## config.mk

```make
export PLATFORM = ihp-sg13g2
export DESIGN_NAME = eth_rx_port_arbiter
export DESIGN_NICKNAME = d
export VERILOG_FILES = /design/src/rtl/eth_rx_port_arbiter.sv
export SDC_FILE = /design/constraint.sdc
export NUM_CORES = 1
export LEC_CHECK = 0
export BUFFER_PORTS_ARGS = -buffer_cell sg13g2_buf_2
export CORE_MARGIN = 20
export CORE_UTILIZATION = 38
export DETAILED_ROUTE_END_ITERATION = 8
export PLACE_DENSITY_LB_ADDON = 0.3
export SLEW_MARGIN = 20
export SYNTH_ARGS = -nofsm -noshare
export SYNTH_HDL_FRONTEND = slang
export SYNTH_SLANG_ARGS = --single-unit
```

## constraint.sdc

```tcl
create_clock -name clk -period 1.6 [get_ports clk]
set_clock_uncertainty 0.2 [all_clocks]
set_input_delay 0.08 -clock clk [delete_from_list [all_inputs] [get_ports clk]]
set_output_delay 0.08 -clock clk [all_outputs]
set_load 0.05 [all_outputs]
```

## src/rtl/eth_rx_port_arbiter.sv

```systemverilog
// rtl/eth_rx_port_arbiter.sv - frame-granular round-robin arbiter sharing one frame formatter among MAC RX ports
module eth_rx_port_arbiter #(
    parameter int NUM_PORTS       = 4,
    parameter int PORT_ID_W       = $clog2(NUM_PORTS),
    parameter int MAC_INTERFACE_W = 64,
    parameter int MTU_SIZE_W      = 14,
    parameter int MAC_PADBYTES_W  = 3
) (
    input  logic                                  clk,
    input  logic                                  rst_n,
    input  logic [NUM_PORTS-1:0]                  src_arb_val,
    input  logic [NUM_PORTS*MAC_INTERFACE_W-1:0]  src_arb_data,
    input  logic [NUM_PORTS*MTU_SIZE_W-1:0]       src_arb_frame_size,
    input  logic [NUM_PORTS-1:0]                  src_arb_data_last,
    input  logic [NUM_PORTS*MAC_PADBYTES_W-1:0]   src_arb_data_padbytes,
    output logic [NUM_PORTS-1:0]                  arb_src_rdy,
    output logic                                  arb_dst_val,
    output logic [MAC_INTERFACE_W-1:0]            arb_dst_data,
    output logic [MTU_SIZE_W-1:0]                 arb_dst_frame_size,
    output logic                                  arb_dst_data_last,
    output logic [MAC_PADBYTES_W-1:0]             arb_dst_data_padbytes,
    input  logic                                  dst_arb_rdy,
    output logic [PORT_ID_W-1:0]                  arb_dst_port_id,
    output logic [31:0]                           arb_frames_done
);

    typedef enum logic {ARB, STREAM} state_t;

    state_t               state;
    state_t               state_nxt;
    logic [PORT_ID_W-1:0] grant_idx;
    logic [PORT_ID_W-1:0] rr_ptr;
    logic [31:0]          frames_done;

    logic [MAC_INTERFACE_W-1:0] data_a [NUM_PORTS];
    logic [MTU_SIZE_W-1:0]      size_a [NUM_PORTS];
    logic [MAC_PADBYTES_W-1:0]  pad_a  [NUM_PORTS];

    logic                 arb_found;
    logic [PORT_ID_W-1:0] arb_winner;
    logic [PORT_ID_W-1:0] cand;
    logic                 last_accept;

    // Unpack the flat per-port buses so the granted port can be selected by index.
    for (genvar g = 0; g < NUM_PORTS; g++) begin : g_unpack
        assign data_a[g] = src_arb_data[g*MAC_INTERFACE_W +: MAC_INTERFACE_W];
        assign size_a[g] = src_arb_frame_size[g*MTU_SIZE_W +: MTU_SIZE_W];
        assign pad_a[g]  = src_arb_data_padbytes[g*MAC_PADBYTES_W +: MAC_PADBYTES_W];
    end

    // Round-robin search: first requesting port at or above rr_ptr, wrapping modulo NUM_PORTS.
    always_comb begin
        arb_found  = 1'b0;
        arb_winner = '0;
        cand       = '0;
        for (int k = 0; k < NUM_PORTS; k++) begin
            cand = PORT_ID_W'((int'(rr_ptr) + k) % NUM_PORTS);
            if (!arb_found && src_arb_val[cand]) begin
                arb_found  = 1'b1;
                arb_winner = cand;
            end
        end
    end

    assign last_accept = (state == STREAM) && src_arb_val[grant_idx] && dst_arb_rdy
                         && src_arb_data_last[grant_idx];

    // State register.
    always_ff @(posedge clk) begin
        if (!rst_n) begin
            state <= ARB;
        end else begin
            state <= state_nxt;
        end
    end

    // Next state: hold the grant for the whole frame, release only on an accepted last beat.
    always_comb begin
        state_nxt = state;
        case (state)
            ARB:     if (arb_found)   state_nxt = STREAM;
            STREAM:  if (last_accept) state_nxt = ARB;
            default: state_nxt = ARB;
        endcase
    end

    // Outputs: pass the granted port straight through while streaming, quiet zeros while arbitrating.
    always_comb begin
        arb_src_rdy           = '0;
        arb_dst_val           = 1'b0;
        arb_dst_data          = '0;
        arb_dst_frame_size    = '0;
        arb_dst_data_last     = 1'b0;
        arb_dst_data_padbytes = '0;
        if (state == STREAM) begin
            arb_src_rdy           = dst_arb_rdy ? (NUM_PORTS'(1) << grant_idx) : '0;
            arb_dst_val           = src_arb_val[grant_idx];
            arb_dst_data          = data_a[grant_idx];
            arb_dst_frame_size    = size_a[grant_idx];
            arb_dst_data_last     = src_arb_data_last[grant_idx];
            arb_dst_data_padbytes = pad_a[grant_idx];
        end
    end

    // Grant capture, round-robin pointer advance and completed-frame counter.
    always_ff @(posedge clk) begin
        if (!rst_n) begin
            grant_idx   <= '0;
            rr_ptr      <= '0;
            frames_done <= '0;
        end else begin
            if (state == ARB && arb_found) begin
                grant_idx <= arb_winner;
            end
            if (last_accept) begin
                rr_ptr      <= (grant_idx == PORT_ID_W'(NUM_PORTS - 1)) ? '0 : grant_idx + 1'b1;
                frames_done <= frames_done + 32'd1;
            end
        end
    end

    assign arb_dst_port_id = grant_idx;
    assign arb_frames_done = frames_done;

endmodule
```

==> results.md, run 1 <==
- Detailed-route wire length: between 30 and 40 mm
- Worst Reg2Reg Path Length in Cells: 6
- Reg2Reg Launch Point: arb_dst_port_id[1]$_SDFFE_PN0P_
- Total number of placement rows: 37
- Final setup margin: between 0.07 and 0.08 ns
- Sequential-to-total area share from yosys stat: approximately a quarter
- Share of final-layout standard cells stronger than drive strength 1: a little over half
- Basic-gate share of the synthesized area counting and, or, nand and nor cells: between 20% and 30%
- Placed cell count: ~940
- Global-route Metal2 utilization: 34.5%
- Mux contribution to synthesized area: roughly two fifths
- Port Buf Inserts: 455
- Post-route core utilization: between 60% and 70%
- Number of setup violations in the final report: 0
- Drt initial violations: about 340
- Diode count: 0
- Max-capacitance violation count: 0
- Cell type with the highest aggregate area in the netlist: sg13g2_mux4_1
- Max-fanout violation count: 0
- Floorplan die width: 183 um
- Max-slew violation count: 0
- Number of endpoints with negative hold slack in the final report: 0
- Crit path time final: 1.53 ns
- Type of origin of the critical path: flop
- Cell types occupying the most area after synthesis: sg13g2_mux4_1 41%, sg13g2_dfrbpq_1 23%, sg13g2_and2_1 10%
- Starting Density: 39.0%
- Power per Cell Area: between 200 and 300 mW/mm^2
- Largest net degree at the start of global routing: 9
- Floorplan die height: roughly 180 um
- Sum of overflow across all layers after global routing: 0
- Via count: 5532
- Insertion delay to the later sink of the worst-skew pair: 0.17 ns
- Setup repair after global routing missed its margin: no
- Maximum fanout along the worst path: 7
- XOR/XNOR share of the synthesized area: 5.78%
- Category of the most critical setup path: flop to primary output
- First element of the critical path: arb_dst_port_id[1]$_SDFFE_PN0P_
- Post-route DRC: 0
- Synth cell types: 28
- Pre-CTS setup slack: between 0.015 and 0.02 ns
- YS warnings: 1
- Outcome: finished, final reports clean
- Compound-cell area share of the yosys netlist: 1.75%
- Count of TritonRoute iterations in the first routing pass: 4
- Metal4 global-route usage: under 10%
- Dominant synthesized flop cell: sg13g2_dfrbpq_1
- Non-filler cells in the finished layout: between 900 and 1000
- Io pins: 456
- Mean area per synthesized cell: ~19 sq um
- Taps Inserted: 0
- Clock-pin transition on the worst setup and hold timing paths: roughly 0.03 ns
- Max Freq: 654 MHz
- Netlist Area Pre-Place: about 0.008 sq mm
- Via density: between 5 and 6
- Clk root buf: sg13g2_buf_8
- Hold path startpoint: src_arb_val[3]
- Reg-to-reg setup timing slack: around 0.10 ns
- Vias in the first global route: roughly 5500
- Number of fill cells in the layout: between 1000 and 1500
- Transition time at the pin with the least slew margin: roughly 0.28 ns
- Final clock period utilization by the worst path: 95.5%
- Antenna violations before repair: 0
- GRT Max-Usage Layer: Metal2
- Wire length of the first global-routing pass: about 51 mm
- Global Route Usage Sum: between 10 and 15%
- Critical path data arrival time: around 1.3 ns
- Synth cell count leaders: 87 x sg13g2_and2_1, 83 x sg13g2_mux4_1, 39 x sg13g2_nor2_1
- Routability cong.: around 0.75
- Seq cells post-synth: 37
- VDD IR max: between 4 and 5 mV
- CTS sink cnt: 37
- Final net count: between 1000 and 1500
- RR Endpoint: arb_frames_done[31]$_SDFFE_PN0P_
- Hold EP: arb_dst_port_id[0]$_SDFFE_PN0P_
- Level count of the clock H-tree: 3
- Cell count of the worst hold path: 4
- Most frequent cell after synthesis: sg13g2_and2_1
- Area taken by multi-input logic gates: ~0.0056 sq mm
- Metal3 routing resource usage after global routing: a little over a fifth
- Dominant combinational cell family by area after synthesis: multiplexers
- Max transition margin: between 80 and 90%
- P_leak: roughly 540 nW
- Max Buffers Root-to-Sink: 2
- Mapped Cells: around 420
- TritonCTS Buffers: 9
- TritonCTS clock tree: built
- Area fraction of the dominant cell type after synthesis: 40.6%
- Sum of net half-perimeters after detailed placement: 35.0 mm
- Area of the core: between 0.015 and 0.02 sq mm
- Hold crit path type: input port to flop
- Antenna Nets Post-Route: 0
- Sequential cell area in the final layout: 0.00182 sq mm
- Worst hold slack: around 0.022 ns
- Area growth from synthesis to layout: 66.4%
- Kind of end point of the critical path: primary output
- Required time of the worst setup path: 1.32 ns
- Overall die area: 0.0335 sq mm
- Wirelength per Cell: around 40 um
## sequential cells by signal, indices dropped and copies added, names as in the netlist
| register | cells |
|---|---|
| arb_dst_port_id | 2 |
| arb_frames_done | 32 |
| rr_ptr | 2 |
| state | 1 |
## area by class of cell
| class | count | share of cell area [%] |
|---|---|---|
| clock buffer | 13 | 1.86 |
| clock inverter | 3 | 0.126 |
| inverter | 13 | 0.547 |
| multi-input combinational | 322 | 43.2 |
| sequential | 37 | 14.1 |
| tie | 37 | 2.07 |
| timing repair buffer | 532 | 38.1 |
## logic make-up (layout without fill, tap and decap cells)
| kind of cell | after synthesis | in the layout |
|---|---|---|
| flip-flops | 37 | 37 |
| multiplexers | 84 | 84 |
| AND/OR/NAND/NOR | 192 | 192 |
| AO/OA/AOI/OAI | 15 | 15 |
| XOR/XNOR | 31 | 31 |
| buffers and inverters | 57 | 561 |
| other | 1 | 37 |
## routing by layer
metal   wire length (um)  share of wire, %  up-vias
Metal1                 -                 -     2702
Metal2             18500                49     2582
Metal3             16300                43      222
Metal4              2680               7.0       26
Metal5               654               1.7        -
## metrics by stage
step	TNS, ns	area [sq um]	power, mW
after floorplan	-1.06	8050	2.13
after global placement	0	12400	2.64
after CTS	0	12800	3.40
after detailed placement	0	12400	2.66
after global routing	0	12900	3.52
final	0	12900	3.40
## report_power, final
part	internal (mW)	switching (mW)
logic	0.715	0.708
registers	1.26	0.00623
clock network	0.446	0.262
## what timing repair did
action                     in CTS  in global routing
hold endpoints to repair        4                  0
setup endpoints to repair      72                 60
pin swaps                       0                  1
cloned                          0                  0
resized for setup              27                 32
setup buffers                   0                  1
hold buffers                    1                  0
## cells in the final DEF, fill, tap and decap left out
cell                  Yosys  final
sg13g2_dfrbpq_2           0      4
sg13g2_buf_2              7    471
sg13g2_or3_1              2      2
sg13g2_inv_1             13     16
sg13g2_nand3b_1           1      1
sg13g2_dlygate4sd3_1      0      1
sg13g2_buf_4              3     15
sg13g2_nand4_1           10     10
sg13g2_xnor2_1           21     21
sg13g2_and3_1             2      2
sg13g2_and2_1            87     87
sg13g2_o21ai_1            6      6
sg13g2_nor4_1            10      2
sg13g2_nand2_1           16     16
sg13g2_xor2_1            10     10
sg13g2_a21oi_1            9      9
sg13g2_tiehi              1     37
sg13g2_nor2b_1            2      2
sg13g2_nor3_1            11     10
sg13g2_and4_1             3      3
sg13g2_mux4_1            83     83
sg13g2_buf_1             32     43
sg13g2_buf_8              2     15
sg13g2_nor3_2             0      1
sg13g2_nand3_1            5      5
sg13g2_nor4_2             1      9
sg13g2_nand2b_1           1      1
sg13g2_mux2_1             1      1
sg13g2_or4_1              2      2
sg13g2_nor2_1            39     39
sg13g2_dfrbpq_1          37     33
## how the worst max path moves through the flow
| stage | end | slack [ns] | cells after the start |
|---|---|---|---|
| global placement | arb_frames_done[23]$_SDFFE_PN0P_ | 0.05 | 7 |
| detailed placement | arb_dst_data[56] | 0.02 | 7 |
| floorplan | arb_dst_data[31] | -0.04 | 5 |
| finish | arb_dst_data[55] | 0.07 | 6 |
| global route | arb_frames_done[23]$_SDFFE_PN0P_ | 0.006 | 7 |
| CTS | arb_dst_data[17] | 0.01 | 6 |
## worst max-delay path, stage by stage (launching register included)
cell and delay [ns]:
sg13g2_dfrbpq_2 0.24, sg13g2_buf_4 0.15, sg13g2_buf_2 0.13, sg13g2_buf_2 0.16
sg13g2_mux4_1 0.17, sg13g2_and2_1 0.08, sg13g2_buf_2 0.13
Power figures use the tool's default switching activity.
==> run 2: changes to the inputs <==
--- a/config.mk
+++ b/config.mk
@@ -6,8 +6,10 @@
 export NUM_CORES = 1
 export LEC_CHECK = 0
 export BUFFER_PORTS_ARGS = -buffer_cell sg13g2_buf_2
+export CELL_PAD_IN_SITES_DETAIL_PLACEMENT = 0
+export CELL_PAD_IN_SITES_GLOBAL_PLACEMENT = 1
 export CORE_MARGIN = 20
-export CORE_UTILIZATION = 38
+export CORE_UTILIZATION = 29
 export DETAILED_ROUTE_END_ITERATION = 8
 export PLACE_DENSITY_LB_ADDON = 0.3
 export SLEW_MARGIN = 20
==> results.md, run 2 (synthesized netlist as in run 1, its figures left out) <==
- Number of setup violations in the final report: 0 (unchanged)
- Antenna violations before repair: 0 (unchanged)
- TritonCTS clock tree: built (unchanged)
- Transition time at the pin with the least slew margin: 0.258 ns (was 0.283 ns)
- Max Freq: 651 MHz (was 654 MHz)
- Max-fanout violation count: 0 (unchanged)
- Io pins: 456 (unchanged)
- Final net count: 1294 (was 1287)
- Taps Inserted: 0 (unchanged)
- Cells traversed along the worst timing path: buf_8 -> buf_4 -> buf_2 -> mux4_1 -> and2_1 -> buf_2 (was buf_4 -> buf_2 -> buf_2 -> mux4_1 -> and2_1 -> buf_2)
- Sum of overflow across all layers after global routing: 0 (unchanged)
- Starting Density: 30.0% (was 39.0%)
- TritonCTS Buffers: 9 (unchanged)
- Crit path time final: 1.54 ns (was 1.53 ns)
- Insertion delay to the later sink of the worst-skew pair: 0.17 ns (about the same)
- CTS sink cnt: 37 (unchanged)
- Floorplan die width: 204 um (was 183 um)
- Diode count: 0 (unchanged)
- Placed inst area: 0.0124 sq mm (about the same)
- P_leak: 895 nW (was 536 nW)
- Kind of end point of the critical path: primary output (unchanged)
- Non-Filler Cell Area, Final: 0.0129 sq mm (about the same)
- Slowest library cell on the worst path: sg13g2_mux4_1 (was sg13g2_dfrbpq_2)
- Sum of net half-perimeters after detailed placement: 36.1 mm (was 35.0 mm)
- VDD IR max: 5.58 mV (was 4.74 mV)
- Detailed-route wire length: 39.3 mm (was 38.2 mm)
- Critical path data arrival time: 1.26 ns (was 1.25 ns)
- Routability cong.: 0.741 (was 0.755)
- Most common library cell in the layout ignoring fill and taps: sg13g2_buf_2 (unchanged)
- Library cell appearing most often on the critical path: sg13g2_buf_2 (unchanged)
- Share of final-layout standard cells stronger than drive strength 1: 52.7% (was 53.8%)
- Area of the core: 0.0259 sq mm (was 0.0199 sq mm)
- Setup repair after global routing missed its margin: yes (was no)
- Top library cells by usage in the layout, fill and taps aside: 475 x sg13g2_buf_2, 87 x sg13g2_and2_1, 83 x sg13g2_mux4_1 (was 471 x sg13g2_buf_2, 87 x sg13g2_and2_1, 83 x sg13g2_mux4_1)
- Wirelength per Cell: 40.8 um (was 39.9 um)
- Placed cell count: 943 (was 939)
- Non-filler cells in the finished layout: 964 (was 957)
- Hold crit path type: input port to flop (unchanged)
- Via density: 5.71 (was 5.78)
- Maximum fanout along the worst path: 7 (unchanged)
- Category of the most critical setup path: flop to primary output (unchanged)
- Global Route Usage Sum: 11.9% (was 14.5%)
- Floorplan die height: 204 um (was 183 um)
- Clk root buf: sg13g2_buf_8 (unchanged)
- Max Buffers Root-to-Sink: 2 (unchanged)
- Required time of the worst setup path: 1.32 ns (about the same)
- Drt initial violations: 286 (was 337)
- Clock-pin transition on the worst setup and hold timing paths: 0.03 ns (about the same)
- Level count of the clock H-tree: 3 (unchanged)
- Max-slew violation count: 0 (unchanged)
- Antenna Nets Post-Route: 0 (unchanged)
- Count of TritonRoute iterations in the first routing pass: 4 (unchanged)
- Largest stage delay, worst path: 0.25 ns (was 0.24 ns)
- Total number of placement rows: 42 (was 37)
- Largest net degree at the start of global routing: 9 (unchanged)
- Area growth from synthesis to layout: 65.5% (was 66.4%)
- Number of fill cells in the layout: 1581 (was 1012)
- Max-capacitance violation count: 0 (unchanged)
- Via count: 5504 (was 5532)
- Type of origin of the critical path: flop (unchanged)
- Overall die area: 0.0415 sq mm (was 0.0335 sq mm)
- Power per Cell Area: 263 mW/mm^2 (about the same)
- Wire length of the first global-routing pass: 52.3 mm (was 50.9 mm)
- Port Buf Inserts: 455 (unchanged)
- Vias in the first global route: 5646 (was 5490)
- Final clock period utilization by the worst path: 96.0% (was 95.5%)
- Max FFs per register: 32 (unchanged)
- Number of endpoints with negative hold slack in the final report: 0 (unchanged)
- Max transition margin: 89.7% (was 88.7%)
- Post-route DRC: 0 (unchanged)
- Outcome: finished, final reports clean (unchanged)
- Final-layout setup total negative slack: 0 ns (unchanged)
==> run 2: changes by cell type in the layout (fill, tap and decap cells not counted), sizes merged <==
cell / previous run / this run
buf: 544 / 551
==> run 2: final cells by class <==
| cell class | count | area [sq um] | share of cell area [%] |
|---|---|---|---|
| multi-input cells | 322 | 5550 | 43.1 |
| flip-flops and latches | 37 | 1820 | 14.1 |
| repair buffers | 539 | 4900 | 38.1 |
| tie cells | 37 | 269 | 2.09 |
| inverters | 13 | 70.8 | 0.550 |
| clock inverters | 3 | 16.3 | 0.127 |
| clock buffers | 13 | 241 | 1.87 |
==> run 2: where the power goes <==
group          total, mW  switching (mW)  internal (mW)
logic               1.40           0.698          0.704
clock network      0.710           0.263          0.446
registers           1.27         0.00781           1.26
total               3.38           0.968           2.41
==> run 2: final timing paths <==
kind	endpoint	cells after the start	slack, ns	startpoint
hold / removal	arb_dst_port_id[0]$_SDFFE_PN0P_	4	0.02	src_arb_val[3]
hold reg to reg	rr_ptr[0]$_SDFFE_PN0P_	2	0.11	rr_ptr[0]$_SDFFE_PN0P_
setup reg to reg	arb_frames_done[31]$_SDFFE_PN0P_	6	0.08	arb_dst_port_id[0]$_SDFFE_PN0P_
setup / recovery	arb_dst_data_padbytes[0]	6	0.06	arb_dst_port_id[0]$_SDFFE_PN0P_
==> run 2: critical path: cells and delay by family (launching register included) <==
| family | cells | cell delay, ns |
|---|---|---|
| buffers and inverters | 4 | 0.52 |
| muxes | 1 | 0.25 |
| DFF | 1 | 0.23 |
| and+or+nand+nor | 1 | 0.09 |
==> run 2: metal layers <==
layer   GRT usage, %  up-vias  wire (um)
Metal2          28.1     2640      19500
Metal3          19.2      133      17700
Metal4         0.836       18       1610
Metal5         0.576        -        529
Metal1             -     2713          -
==> run 2: stage by stage <==
step | util [%] | setup slack, ns | power, mW | hold WS, ns
floorplan | - | -0.0352 | 2.13 | 0.0558
global placement | 47.9 | 0.0504 | 2.65 | 0.107
detailed placement | 47.9 | 0.0283 | 2.66 | 0.109
CTS | 49.3 | 0.00385 | 3.39 | 0.0139
global route | 49.7 | -0.0134 | 3.50 | 0.0439
finish | 49.7 | 0.0636 | 3.38 | 0.0216
==> run 2: what timing repair did <==
action                                 CTS  global route
endpoints found under the hold margin    5             0
pin swaps                                0             2
hold buffers                             1             0
gates resized for setup                 21            15
setup buffers                            0             4
setup endpoints to repair               72            56
